--- src/rtl/shift_add_mult.sv ---
`default_nettype none
// ============================================================================
// Module      : shift_add_mult (with helper ripple_carry_n)
// Description : Unsigned N x N iterative shift-and-add multiplier producing a
//               2N-bit product. One partial-product step per clock through a
//               ripple-carry adder; a multiply occupies N RUN cycles plus one
//               DONE cycle, so the issue period is N+2 cycles.
// Ports       : clk    - clock, rising edge
//               rst_n  - asynchronous active-low reset
//               start  - multiply request, sampled only in IDLE
//               a, b   - multiplicand / multiplier (captured on accept)
//               busy   - high while stepping (RUN)
//               done   - single-cycle completion pulse (DONE)
//               p      - product register, updated only on completion
// Revision    : 1.0 - initial release
// ============================================================================

// ----------------------------------------------------------------------------
// ripple_carry_n : N-bit ripple-carry adder, purely combinational.
// ----------------------------------------------------------------------------
module ripple_carry_n #(
    parameter int N = 4
) (
    input  logic [N-1:0] a,
    input  logic [N-1:0] b,
    input  logic         cin,
    output logic [N-1:0] sum,
    output logic         cout
);

    logic [N:0] carry;

    assign carry[0] = cin;

    genvar i;
    generate
        for (i = 0; i < N; i++) begin : g_bit
            assign sum[i]       = a[i] ^ b[i] ^ carry[i];
            assign carry[i + 1] = (a[i] & b[i]) | (carry[i] & (a[i] ^ b[i]));
        end
    endgenerate

    assign cout = carry[N];

endmodule

// ----------------------------------------------------------------------------
// shift_add_mult : iterative multiplier top level.
// ----------------------------------------------------------------------------
module shift_add_mult #(
    parameter int N = 4
) (
    input  logic           clk,
    input  logic           rst_n,
    input  logic           start,
    input  logic [N-1:0]   a,
    input  logic [N-1:0]   b,
    output logic           busy,
    output logic           done,
    output logic [2*N-1:0] p
);

    localparam int                  CNT_W    = $clog2(N + 1);
    localparam logic [CNT_W-1:0]    CNT_LAST = CNT_W'(N - 1);
    localparam logic [CNT_W-1:0]    CNT_ONE  = CNT_W'(1);

    typedef enum logic [1:0] {
        IDLE = 2'd0,
        RUN  = 2'd1,
        DONE = 2'd2
    } state_t;

    state_t state;
    state_t state_next;

    logic [N-1:0]     mcand;
    logic [N-1:0]     acc_hi;
    logic [N-1:0]     acc_lo;
    logic [CNT_W-1:0] cnt;

    logic [N-1:0]     addend;
    logic [N-1:0]     sum;
    logic             cout;
    logic [2*N-1:0]   step_val;
    logic             accept;
    logic             last_step;

    // The low accumulator half doubles as the multiplier shift register:
    // its LSB selects whether the multiplicand is added on this step.
    assign addend = acc_lo[0] ? mcand : '0;

    ripple_carry_n #(
        .N    (N)
    ) u_adder (
        .a    (acc_hi),
        .b    (addend),
        .cin  (1'b0),
        .sum  (sum),
        .cout (cout)
    );

    // Carry-out lands in the top bit of the shifted accumulator, so the
    // partial product can never overflow its 2N bits.
    assign step_val  = {cout, sum, acc_lo[N-1:1]};
    assign accept    = (state == IDLE) && start;
    assign last_step = (state == RUN) && (cnt == CNT_LAST);

    // State register
    always_ff @(posedge clk or negedge rst_n) begin
        if (!rst_n) begin
            state <= IDLE;
        end else begin
            state <= state_next;
        end
    end

    // Next-state decode
    always_comb begin
        state_next = state;
        case (state)
            IDLE:    if (start) state_next = RUN;
            RUN:     if (cnt == CNT_LAST) state_next = DONE;
            DONE:    state_next = IDLE;
            default: state_next = IDLE;
        endcase
    end

    // Datapath
    always_ff @(posedge clk or negedge rst_n) begin
        if (!rst_n) begin
            mcand  <= '0;
            acc_hi <= '0;
            acc_lo <= '0;
            cnt    <= '0;
            p      <= '0;
        end else begin
            if (accept) begin
                mcand  <= a;
                acc_hi <= '0;
                acc_lo <= b;
                cnt    <= '0;
            end else if (state == RUN) begin
                {acc_hi, acc_lo} <= step_val;
                cnt              <= cnt + CNT_ONE;
            end
            if (last_step) begin
                p <= step_val;
            end
        end
    end

    // Status outputs come straight from the state register.
    assign busy = (state == RUN);
    assign done = (state == DONE);

endmodule
`default_nettype wire

--- config.mk ---
export PLATFORM = ihp-sg13g2
export DESIGN_NAME = shift_add_mult
export DESIGN_NICKNAME = d
export VERILOG_FILES = /design/src/rtl/shift_add_mult.sv
export SDC_FILE = /design/constraint.sdc
export NUM_CORES = 1
export LEC_CHECK = 0
export ABC_AREA = 1
export BUFFER_PORTS_ARGS = -buffer_cell sg13g2_buf_2
export CAP_MARGIN = 20
export CORE_UTILIZATION = 55
export DETAILED_ROUTE_END_ITERATION = 12
export PLACE_DENSITY = 0.8
export SLEW_MARGIN = 20
export SYNTH_ARGS = -nofsm -noshare
export SYNTH_HDL_FRONTEND = slang
export SYNTH_HIERARCHICAL = 1
export SYNTH_SLANG_ARGS = --single-unit
--- constraint.sdc ---
create_clock -name clk -period 1.4 [get_ports clk]
set_input_delay 0 -clock clk [delete_from_list [all_inputs] [get_ports clk]]
set_output_delay 0 -clock clk [all_outputs]
set_load 0.02 [all_outputs]
# Word-level counts from Yosys, hierarchy flattened
# Index checks and enable logic that the tools add are counted.
# word_totals
register_bits	25
in_bits	11
wordCells	44
# op_classes
addsub	1
n_eq_ne	5
muxes	10
bitwise_logic	17
reduce_logical	5
# ops
op	n
two-way mux 4 bit	5
bitwise AND 1 bit	7
XOR 1 bit	7
two-way mux 3 bit	2
two-way mux 2 bit	2
case mux 2 bit (2 select lines)	1
adder 3 x 1 -> 3 bit (second input constant)	1
equality test 3 x 2 -> 1 bit (second input constant)	1
bitwise OR 1 bit	3
equality test 2 x 1 -> 1 bit (second input constant)	1
equality test 2 bit (second input constant)	1
logical AND 1 bit	2
logical NOT 2 bit	1
!= test 2 x 1 -> 1 bit (second input constant)	1
!= test 2 bit (second input constant)	1
AND reduction 2 bit	1
nonzero test 2 bit	1

# Depth between registers and ports, before layout
# Gate-level depths: netlist of run 1.
# logic_depth
ltp_word	10
depth_mapped	12
mapped_depth_nobuf	12

# Hierarchy
# Netlist of run 1, hierarchy kept.
# by_module_without_submodules
module	instances	cells_each	area_each_um2
shift_add_mult	1	123	1992.2
ripple_carry_n	1	24	239.5

# Worst setup path before layout of run 1
# OpenSTA, ideal clock, no wires.
# synth_path
path_type	register to register
startpoint	register acc_lo[0]
endpoint	register acc_hi[3]
setup_ns	0.131
t_arrival_ns	0.812
t_required_ns	1.269
path_slack_ns	0.457
path_stages_with_launch	12
path_buffers	0
cell_sequence	dfrbpq_1 nand2_1 inv_1 xor2_1 nand2_1 nand2_2 nand2_2 nand2_2 nand2_1 nand2_1 nand2_1 o21ai_1
# synth_between
elab_chain_len	10
elab_cells_between_ends	16
cone_classes	mux: 3; bitwise: 13
# synth_lines
element	line_no	text
start: declaration	78	logic [N-1:0] acc_lo;
start signal: assignment	143	{acc_hi, acc_lo} <= step_val;
two-way mux 4 bit (*)	90	assign addend = acc_lo[0] ? mcand : '0;
net addend[1]	81	logic [N-1:0] addend;
XOR 1 bit	39	assign carry[i + 1] = (a[i] & b[i]) | (carry[i] & (a[i] ^ b[i]));
bitwise AND 1 bit	39	
bitwise OR 1 bit (*)	39	
bitwise AND 1 bit (*)	39	
bitwise OR 1 bit (*)	39	
bitwise AND 1 bit (*)	39	
bitwise OR 1 bit (*)	39	
net cout	83	logic cout;
two-way mux 4 bit (*)	142	end else if (state == RUN) begin
two-way mux 4 bit (*)	137	if (accept) begin
end signal: assignment	143	
end: declaration	77	logic [N-1:0] acc_hi;
# Mark *: on every way through the listed nets, which the timed path passes. The rest lies on a longest branch. The select of a mux whose other input is x is not followed.
# A chain may end at the register's enable or synchronous reset.

# Worst setup path in the final report of run 1
# layout_path
startpoint	register acc_lo[0]
endpoint	register acc_hi[2]
# layout_between
elab_chain_len	9
elab_cells_between_ends	14
cone_classes	mux: 3; bitwise: 11
# layout_lines
element	line_no	text
two-way mux 4 bit	90	
net addend[0]	81	
bitwise AND 1 bit (2 in series)	39	
bitwise OR 1 bit	39	
bitwise AND 1 bit	39	
bitwise OR 1 bit	39	
XOR 1 bit	38	assign sum[i] = a[i] ^ b[i] ^ carry[i];
net sum[3]	82	logic [N-1:0] sum;
two-way mux 4 bit	142	
two-way mux 4 bit	137	
# The timed path passes the listed nets, and every way through them passes these cells. The select of a mux whose other input is x is not followed.

==> impl_metrics.yaml, run 1 <==
power_and_ir_drop:
  cellLeakagePower_uw: 0.0875
  powerDensity_nw_per_um2: 962
  ir_drop_mv: 7.27
flow_run:
  maxCapViolations: 0
sta:
  max_slew_margin: 0.919
  finalClockSkew_ns: 0.0112
  drv_fanout: 0
  maxSlewViolCount: 0
  hold_violations: 0
  final.setup.worst_slack_ns: 0.278
  rsz0062_at_grt: "false"
  tightest_slew_ns: 0.204
  fin_crit_ns: 1.12
  fin_setup_tns_ns: 0
  hold_slack_ns: 0.106
  fmax_mhz: 891
  finalCritPeriodShare: 0.801
  finalSetupViolCount: 0
final_layout:
  final_common_cell: "nand2_1"
  stdcell_count: 189
  mostFrequentLayoutCells: "63 x nand2_1, 25 x dfrbpq_1, 25 x buf_2"
  area_growth_pct: 17.9
  layout-drive-gt1-share: 0.196
  diodes: 0
  nets: 199
  final_util: 0.687
grt:
  antenna_found_initial: 0
  grt_pass1_vias: 1053
  gr-total-overflow: 0
  grt_max_degree: 9
  grt_pass1_wl_um: 6220
  gr-usage-all-layers: 0.0589
route:
  first_pass_iters: 4
  ant_nets: 0
  wl_per_cell_um: 19.5
  drt_iter0_drc: 65
  vias: 1000
  routed_wl_um: 3680
  routed_via_density: 5.29
  remaining_drc_errors: 0
yosys:
  syn_area_um2: 2230
  synthCells: 147
  synth.area.top_cells: "dfrbpq_1 55%, nand2_1 20%, o21ai_1 4.5%, inv_1 3.7%, xor2_1 3.3%"
  synth_top_area_cell: "dfrbpq_1"
  ys_seq_area_frac: 0.549
  avgSynthCellArea_um2: 15.2
  synthesis.nets: 158
  yosysTopAreaCellShare: 0.549
  ys_ff_latch: 25
  ys_warn_count: 4
  ys_types: 17
setup_path:
  critPathKind: "flip-flop to flip-flop"
  path_max_fanout: 5
  end_kind: "flip-flop"
  crit_path_start_kind: "flip-flop"
  required_ns: 1.47
  crit_arrival_ns: 1.20
floorplanning:
  tap_cells: 0
  fp-row-count: 16
  core_um2: 3830
  io_pins: 21
  start_util: 0.582
  die_h_um: 98.7
  die_w_um: 98.7
  dieArea_um2: 9740
placed_design:
  port_buffers: 20
  dp.cells: 173
  globalplace.congestion: 0.472
  post-place-ws_ns: 0.310
  hpwl_um: 2870
worst_hold_path:
  hp-class: "input port to flip-flop"
status:
  status: "complete, no violations"
cts:
  path_clk_slew_ns: 0.08
  root_buffer: "buf_2"
  cts_buffer_depth: 2
  postCtsSetupBuffers: 0
  cts_buffers: 5
  cts_hold_buf: 8
  cts.sinks: 25
  cts_resized: 0
  h-tree-depth: 2
  worstSkewPairLatency_ns: 0.20
  cts_tree: "done"
## cell families after synthesis
family | after synthesis | share of synthesized area
AO/OA/AOI/OAI | 15 | 0.0610
XOR/XNOR | 6 | 0.0390
buffers and inverters | 19 | 0.0610
flip-flops | 25 | 0.549
other | 1 | 0.00325
AND/OR/NAND/NOR | 81 | 0.287
## synth_stat cells
cell type,number
inv_1,15
nand2_2,6
o21ai_1,11
nor2_2,3
dfrbpq_1,25
tielo,1
xor2_1,5
a21oi_1,4
nor2_1,2
buf_2,1
nor2b_1,1
xnor2_1,1
nand3_1,5
inv_4,2
buf_8,1
nand2_1,63
nor3_2,1
## routing by layer
metal	share of wire	wire length [um]	track usage	up-vias
Metal1	-	-	-	550
Metal2	0.59	2160	0.159	426
Metal3	0.38	1420	0.0859	24
Metal4	0.028	104	0	0
Metal5	0	0	0	-
## registers in the layout, indices dropped and copies added, names as in the netlist
name	count
mcand	4
acc_hi	4
acc_lo	4
state	2
cnt	3
p	8
## through the flow
stage / area, um2 / power (uW)
finish: 2630 / 2530
global route: 2630 / 2690
CTS: 2630 / 2550
detailed placement: 2440 / 2320
global placement: 2440 / 2280
floorplan: 2230 / 2070
## where the power goes
| part | total, uW | internal, uW | switching, uW |
|---|---|---|---|
| registers | 1530 | 1390 | 139 |
| logic | 778 | 308 | 470 |
| clock network | 228 | 78.4 | 149 |
## area by class of cell
type | instances | area (um2)
Clock buffer | 5 | 45.4
Clock inverter | 3 | 16.3
Fill cell | 200 | 1200
Inverter | 17 | 103
Multi-Input combinational cell | 102 | 864
Sequential cell | 25 | 1220
Tie cell | 1 | 7.26
Timing Repair Buffer | 36 | 370
## critical path, stage by stage, from the launching register on
cell	delay, ns
dfrbpq_1	0.24
nand2_1	0.08
inv_1	0.06
nand2_1	0.07
o21ai_1	0.07
nand2_1	0.09
nand2_2	0.06
nand2_2	0.06
nand2_2	0.04
nand2_1	0.06
nand2_1	0.05
nand2_1	0.06
o21ai_1	0.05
## final timing paths
path                                  startpoint                     to  slack (ns)  cells past startpoint
setup / recovery           acc_lo[0]$_DFFE_PN0P_  acc_hi[2]$_DFFE_PN0P_        0.28                     12
hold / removal                             start     cnt[0]$_DFFE_PN0P_        0.11                      4
setup reg to reg           acc_lo[0]$_DFFE_PN0P_  acc_hi[2]$_DFFE_PN0P_        0.28                     12
hold reg to reg                 p[4]$_DFFE_PN0P_       p[4]$_DFFE_PN0P_        0.30                      2
max in group asynchronous                  rst_n       p[0]$_DFFE_PN0P_        0.99                      3
min in group asynchronous                  rst_n  acc_lo[0]$_DFFE_PN0P_        0.19                      2
Note: power is estimated with default switching activity, not from simulation.
==> inputs of run 2 (changes only) <==
--- a/config.mk
+++ b/config.mk
@@ -8,9 +8,9 @@
 export ABC_AREA = 1
 export BUFFER_PORTS_ARGS = -buffer_cell sg13g2_buf_2
 export CAP_MARGIN = 20
-export CORE_UTILIZATION = 55
+export CORE_UTILIZATION = 50
 export DETAILED_ROUTE_END_ITERATION = 12
-export PLACE_DENSITY = 0.8
+export PLACE_DENSITY = 0.76
 export SLEW_MARGIN = 20
 export SYNTH_ARGS = -nofsm -noshare
 export SYNTH_HDL_FRONTEND = slang
==> constraint.sdc (replaced) <==
create_clock -name clk -period 0.95 [get_ports clk]
set_input_delay 0 -clock clk [delete_from_list [all_inputs] [get_ports clk]]
set_output_delay 0 -clock clk [all_outputs]
set_load 0.02 [all_outputs]
==> run 2 against run 1 <==
The flow now finishes with violations (setup timing). Power rose by 54%. Clock skew fell by 0.0058 ns. Non-clock buffer count rose by 14. Utilization fell by 3.8 points. Via count rose by 6.1%. Combinational power rose by 67%. Hold slack got worse by 0.093 ns. Cell count rose by 7.4%. Die area rose by 6.4%. First-iteration DRC count fell by 25%. Sequential share of layout area fell by 2.0 points. Critical path type unchanged. Critical endpoint unchanged. Largest cell class unchanged.
==> impl_metrics.yaml, run 2 (synthesis results as in run 1) <==
status:
  status: "finished with violations"
  failed_checks: "setup timing"
floorplanning:
  fp-row-count: 17
  die_h_um: 102
  dieArea_um2: 10400
  die_w_um: 102
  start_util: 0.524
  io_pins: 21
  core_um2: 4260
  tap_cells: 0
placed_design:
  hpwl_um: 2970
  placed_cell_area_um2: 2510
  post-place-ws_ns: -0.115
  globalplace.congestion: 0.472
  port_buffers: 20
final_layout:
  nets: 213
  largest_reg_flops: 8
  mostFrequentLayoutCells: "54 x nand2_1, 28 x buf_2, 23 x dfrbpq_1"
  final_common_cell: "nand2_1"
  area_growth_pct: 23.7
  largest_register: "p"
  diodes: 0
  num-fill-cells: 228
  layout-drive-gt1-share: 0.261
  fin_area_um2: 2760
worst_hold_path:
  holdPathStages: 3
  hp-class: "input port to flip-flop"
grt:
  grt_max_degree: 9
  gr-total-overflow: 0
  gr-usage-all-layers: 0.0544
  antenna_found_initial: 0
  grt_pass1_vias: 1072
  grt_pass1_wl_um: 6350
sta:
  finalCritPeriodShare: 1.06
  maxSlewViolCount: 0
  fin_crit_ns: 1.01
  rsz0062_at_grt: "true"
  final.setup.worst_slack_ns: -0.0588
  max_slew_margin: 0.922
  fmax_mhz: 991
  tightest_slew_ns: 0.196
  hold_violations: 0
  fin_setup_tns_ns: -0.199
  finalClockSkew_ns: 0.00547
  finalSetupViolCount: 7
  drv_fanout: 0
route:
  first_pass_iters: 4
  ant_nets: 0
  remaining_drc_errors: 0
  routed_via_density: 5.23
  drt_iter0_drc: 49
  wl_metal2_um: 2250
  metal4_length_um: 133
  vias: 1061
  wl_per_cell_um: 19.0
  routed_wl_um: 3860
  wl_metal3_um: 1470
setup_path:
  crit_arrival_ns: 1.07
  critPathKind: "flip-flop to flip-flop"
  required_ns: 1.01
  worstRegToRegCells: 11
  path_max_fanout: 5
  crit_path_start_kind: "flip-flop"
  end_kind: "flip-flop"
cts:
  path_clk_slew_ns: 0.08
  root_buffer: "buf_2"
  cts_buffer_depth: 2
  cts_tree: "done"
  cts_buffers: 5
  cts.sinks: 25
  h-tree-depth: 2
  worstSkewPairLatency_ns: 0.20
power_and_ir_drop:
  powerDensity_nw_per_um2: 1410
  cellLeakagePower_uw: 0.107
  power_uw: 3890
  ir_drop_mv: 13.3
flow_run:
  maxCapViolations: 0
## run 2: changes by cell type in the layout (fill, tap and decap cells not counted)
cell | before | now
buf_2 | 25 | 28
nand2_2 | 6 | 15
inv_2 | 0 | 2
inv_1 | 18 | 16
dfrbpq_2 | 0 | 2
buf_1 | 8 | 21
nand2_1 | 63 | 54
dlygate4sd3_1 | 8 | 6
dfrbpq_1 | 25 | 23
## run 2: layout make-up
class                           instances  area, um2  area share
Inverter                               17        107      0.0388
Timing Repair Buffer                   50        459       0.166
Multi-Input combinational cell        102        896       0.325
Clock inverter                          3       16.3     0.00592
Sequential cell                        25       1230       0.445
Tie cell                                1       7.26     0.00263
Clock buffer                            5       45.4      0.0164
## run 2: layer usage
layer,track usage,vias to the layer above,share of wire
Metal5,0,-,0
Metal4,0,0,0.034
Metal3,0.0743,21,0.38
Metal2,0.155,462,0.58
Metal1,-,578,-
## run 2: worst max-delay path, cell delays in order (launching register included)
cell and delay [ns]:
dfrbpq_2 0.23, nand2_2 0.05, inv_2 0.04, xor2_1 0.12, nand2_1 0.09, nand2_2 0.05, nand2_2 0.06, nand2_2 0.05
nand2_2 0.05, nand2_2 0.04, nand2_2 0.05, o21ai_1 0.05
## run 2: final timing paths
| check | end | slack (ns) | startpoint |
|---|---|---|---|
| worst max-delay path | acc_hi[2]$_DFFE_PN0P_ | -0.06 | acc_lo[0]$_DFFE_PN0P_ |
| worst min-delay path | acc_lo[3]$_DFFE_PN0P_ | 0.01 | b[3] |
| worst max register to register | acc_hi[2]$_DFFE_PN0P_ | -0.06 | acc_lo[0]$_DFFE_PN0P_ |
| worst min register to register | p[6]$_DFFE_PN0P_ | 0.30 | p[6]$_DFFE_PN0P_ |
| max in group asynchronous | p[5]$_DFFE_PN0P_ | 0.65 | rst_n |
| min in group asynchronous | cnt[0]$_DFFE_PN0P_ | 0.03 | rst_n |
## run 2: timing repair
| action | CTS | global route |
|---|---|---|
| hold buffers | 6 | 0 |
| pin swaps | 4 | 7 |
| gates resized for setup | 8 | 5 |
| endpoints found under the hold margin | 6 | 0 |
| setup buffers | 3 | 6 |
| setup endpoints to repair | 9 | 13 |
## run 2: stage by stage
step | util | hold slack, ns | std cells
2_1_floorplan | - | 0.0970 | 147
3_3_place_gp | 0.589 | 0.166 | 182
3_5_place_dp | 0.589 | 0.176 | 182
4_1_cts | 0.636 | 0.00394 | 198
5_1_grt | 0.648 | 0.00205 | 203
6_report | 0.648 | 0.0129 | 203
## run 2: report_power, final
part / switching [uW] / internal [uW]
Clock: 215 / 115
Sequential: 212 / 2050
Combinational: 766 / 530
==> inputs of run 3 (changes only) <==
--- a/config.mk
+++ b/config.mk
@@ -5,12 +5,11 @@
 export SDC_FILE = /design/constraint.sdc
 export NUM_CORES = 1
 export LEC_CHECK = 0
-export ABC_AREA = 1
 export BUFFER_PORTS_ARGS = -buffer_cell sg13g2_buf_2
 export CAP_MARGIN = 20
-export CORE_UTILIZATION = 50
+export CORE_UTILIZATION = 55
 export DETAILED_ROUTE_END_ITERATION = 12
-export PLACE_DENSITY = 0.76
+export PLACE_DENSITY = 0.8
 export SLEW_MARGIN = 20
 export SYNTH_ARGS = -nofsm -noshare
 export SYNTH_HDL_FRONTEND = slang
==> constraint.sdc (replaced) <==
create_clock -name clk -period 1 [get_ports clk]
set_input_delay 0 -clock clk [delete_from_list [all_inputs] [get_ports clk]]
set_output_delay 0 -clock clk [all_outputs]
set_load 0.02 [all_outputs]
==> run 3 against run 2 <==
Die area is 4.7% lower. Sequential power is 3% lower. Routed wire length is 2.8% lower. Largest power group unchanged. Largest cell class unchanged. Hold slack better by 0.015 ns. Clock power is 4% lower. Highest routed layer is now Metal5. Cell count is 18% lower. Synthesized area is 2.2% higher. Via count is 11% lower. The run still ends with setup timing unresolved. Design area is 0.79% lower. Clock skew is 0.0055 ns higher. Count of clock-buffer cells in the layout stayed put.
==> impl_metrics.yaml, run 3 <==
floorplanning:
  io_pins: 21
  fp-row-count: 16
  core_um2: 3860
  dieArea_um2: 9880
  die_h_um: 99.4
  start_util: 0.591
  tap_cells: 0
  die_w_um: 99.4
route:
  drt_iter0_drc: 52
  remaining_drc_errors: 0
  vias: 945
  first_pass_iters: 4
  routed_wl_um: 3750
  ant_nets: 0
  wl_per_cell_um: 22.6
  routed_via_density: 5.69
placed_design:
  port_buffers: 20
  globalplace.congestion: 0.474
  placed_cell_area_um2: 2540
  post-place-ws_ns: -0.0947
  hpwl_um: 2810
sta:
  finalClockSkew_ns: 0.0110
  fmax_mhz: 886
  hold_violations: 0
  final.setup.worst_slack_ns: -0.128
  finalCritPeriodShare: 1.13
  max_slew_margin: 0.913
  drv_fanout: 0
  maxSlewViolCount: 0
  tightest_slew_ns: 0.219
  rsz0062_at_grt: "true"
  fin_crit_ns: 1.13
  finalSetupViolCount: 7
setup_path:
  crit_chain: "and2_2 -> o21ai_1 -> a21oi_2 -> buf_2 -> o21ai_1 -> o21ai_1 -> buf_1 -> mux2_1"
  end_kind: "flip-flop"
  crit_arrival_ns: 1.21
  critPathBufInv: 2
  crit_family: "compound AO/OA/AOI/OAI gates"
  critPathKind: "flip-flop to flip-flop"
  cpPeakStageDelay_ns: 0.21
  path_common_cell: "o21ai_1"
  crit_path_start_kind: "flip-flop"
  required_ns: 1.09
  cp_slowest_cell: "dfrbpq_2"
  path_max_fanout: 4
yosys:
  synthCells: 111
  ys_seq_area_frac: 0.537
  yosysTopAreaCellShare: 0.537
  ys_types: 27
  ys_warn_count: 4
  synth_common_cells: "25 x dfrbpq_1, 15 x mux2_1, 13 x o21ai_1"
  syn_area_um2: 2280
  synth.area.top_cells: "dfrbpq_1 54%, mux2_1 12%, o21ai_1 5.2%, xnor2_1 4.5%, a22oi_1 3.8%"
  avgSynthCellArea_um2: 20.5
  synth_top_area_cell: "dfrbpq_1"
  ys.flop_type: "dfrbpq_1"
  ys_ff_latch: 25
  synth.most_common_cell: "dfrbpq_1"
power_and_ir_drop:
  ir_drop_mv: 10.6
  cellLeakagePower_uw: 0.0910
  powerDensity_nw_per_um2: 1410
grt:
  grt_max_degree: 9
  gr-usage-all-layers: 0.0591
  antenna_found_initial: 0
  grt_pass1_wl_um: 6180
  gr-total-overflow: 0
  grt_pass1_vias: 1050
cts:
  worstSkewPairLatency_ns: 0.20
  root_buffer: "buf_2"
  cts.sinks: 25
  cts_buffers: 5
  h-tree-depth: 2
  cts_buffer_depth: 2
  cts_tree: "done"
  path_clk_slew_ns: 0.08
final_layout:
  mostFrequentLayoutCells: "28 x buf_2, 23 x dfrbpq_1, 18 x buf_1"
  final_common_cell: "buf_2"
  final_util: 0.709
  largest_reg_flops: 8
  largest_register: "p"
  area_growth_pct: 20.0
  layout-drive-gt1-share: 0.229
  nets: 176
  fin_area_um2: 2740
  diodes: 0
status:
  failed_checks: "setup timing"
  status: "finished with violations"
flow_run:
  maxCapViolations: 0
worst_hold_path:
  hp-class: "input port to flip-flop"
## run 3: what timing repair did
item,CTS,global route
gates resized for setup,2,1
endpoints found under the hold margin,6,3
hold buffers,6,1
setup buffers,1,3
endpoints found under the setup margin,10,13
pin swaps,3,2
## run 3: cell families after synthesis
family,share of synthesized area
compound gates,0.122
mux,0.119
flops,0.537
xor+xnor,0.0509
buf+inv,0.0501
simple gates,0.117
other cells,0.00318
## run 3: area by class of cell
class	count	area [um2]
multi-input cells	78	936
repair buffers	48	454
clock buffers	5	45.4
clock inverters	3	16.3
fillers	166	1120
tie cells	4	29.0
flip-flops and latches	25	1230
inverters	3	29.0
## run 3: final timing paths
kind                       slack [ns]  depth (start not counted)               endpoint                   from
min in group asynchronous        0.38                          2  acc_hi[0]$_DFFE_PN0P_                  rst_n
max reg2reg                     -0.13                          8       p[7]$_DFFE_PN0P_  acc_lo[0]$_DFFE_PN0P_
min reg2reg                      0.33                          1       p[2]$_DFFE_PN0P_       p[2]$_DFFE_PN0P_
max                             -0.13                          8       p[7]$_DFFE_PN0P_  acc_lo[0]$_DFFE_PN0P_
max in group asynchronous        0.33                          3       p[2]$_DFFE_PN0P_                  rst_n
min                              0.03                          3  acc_lo[0]$_DFFE_PN0P_                   b[0]
## run 3: stage by stage
stage	instances	setup TNS, ns	power (uW)	hold WS, ns
2_1_floorplan	114	-0.0946	3180	0.0970
3_3_place_gp	149	-0.0694	3470	0.188
3_5_place_dp	149	-0.266	3530	0.191
4_1_cts	164	-0.398	3860	0.0103
5_1_grt	166	-0.995	4090	0.000109
6_report	166	-0.482	3870	0.0276
## run 3: metal layers
layer	vias to the layer above	track usage	wire (um)
Metal1	507	-	-
Metal5	-	0	7
Metal2	426	0.152	2090
Metal4	2	0.00102	59
Metal3	10	0.0912	1600
## run 3: worst register-to-register path: stages, from the launching register on
cell	delay (ns)
dfrbpq_2	0.21
and2_2	0.09
o21ai_1	0.13
a21oi_2	0.11
buf_2	0.10
o21ai_1	0.10
o21ai_1	0.09
buf_1	0.08
mux2_1	0.11
## run 3: where the power goes
| group | total (uW) | switching (uW) | internal [uW] |
|---|---|---|---|
| clock network | 317 | 207 | 110 |
| registers | 2190 | 228 | 1960 |
| logic | 1360 | 635 | 727 |
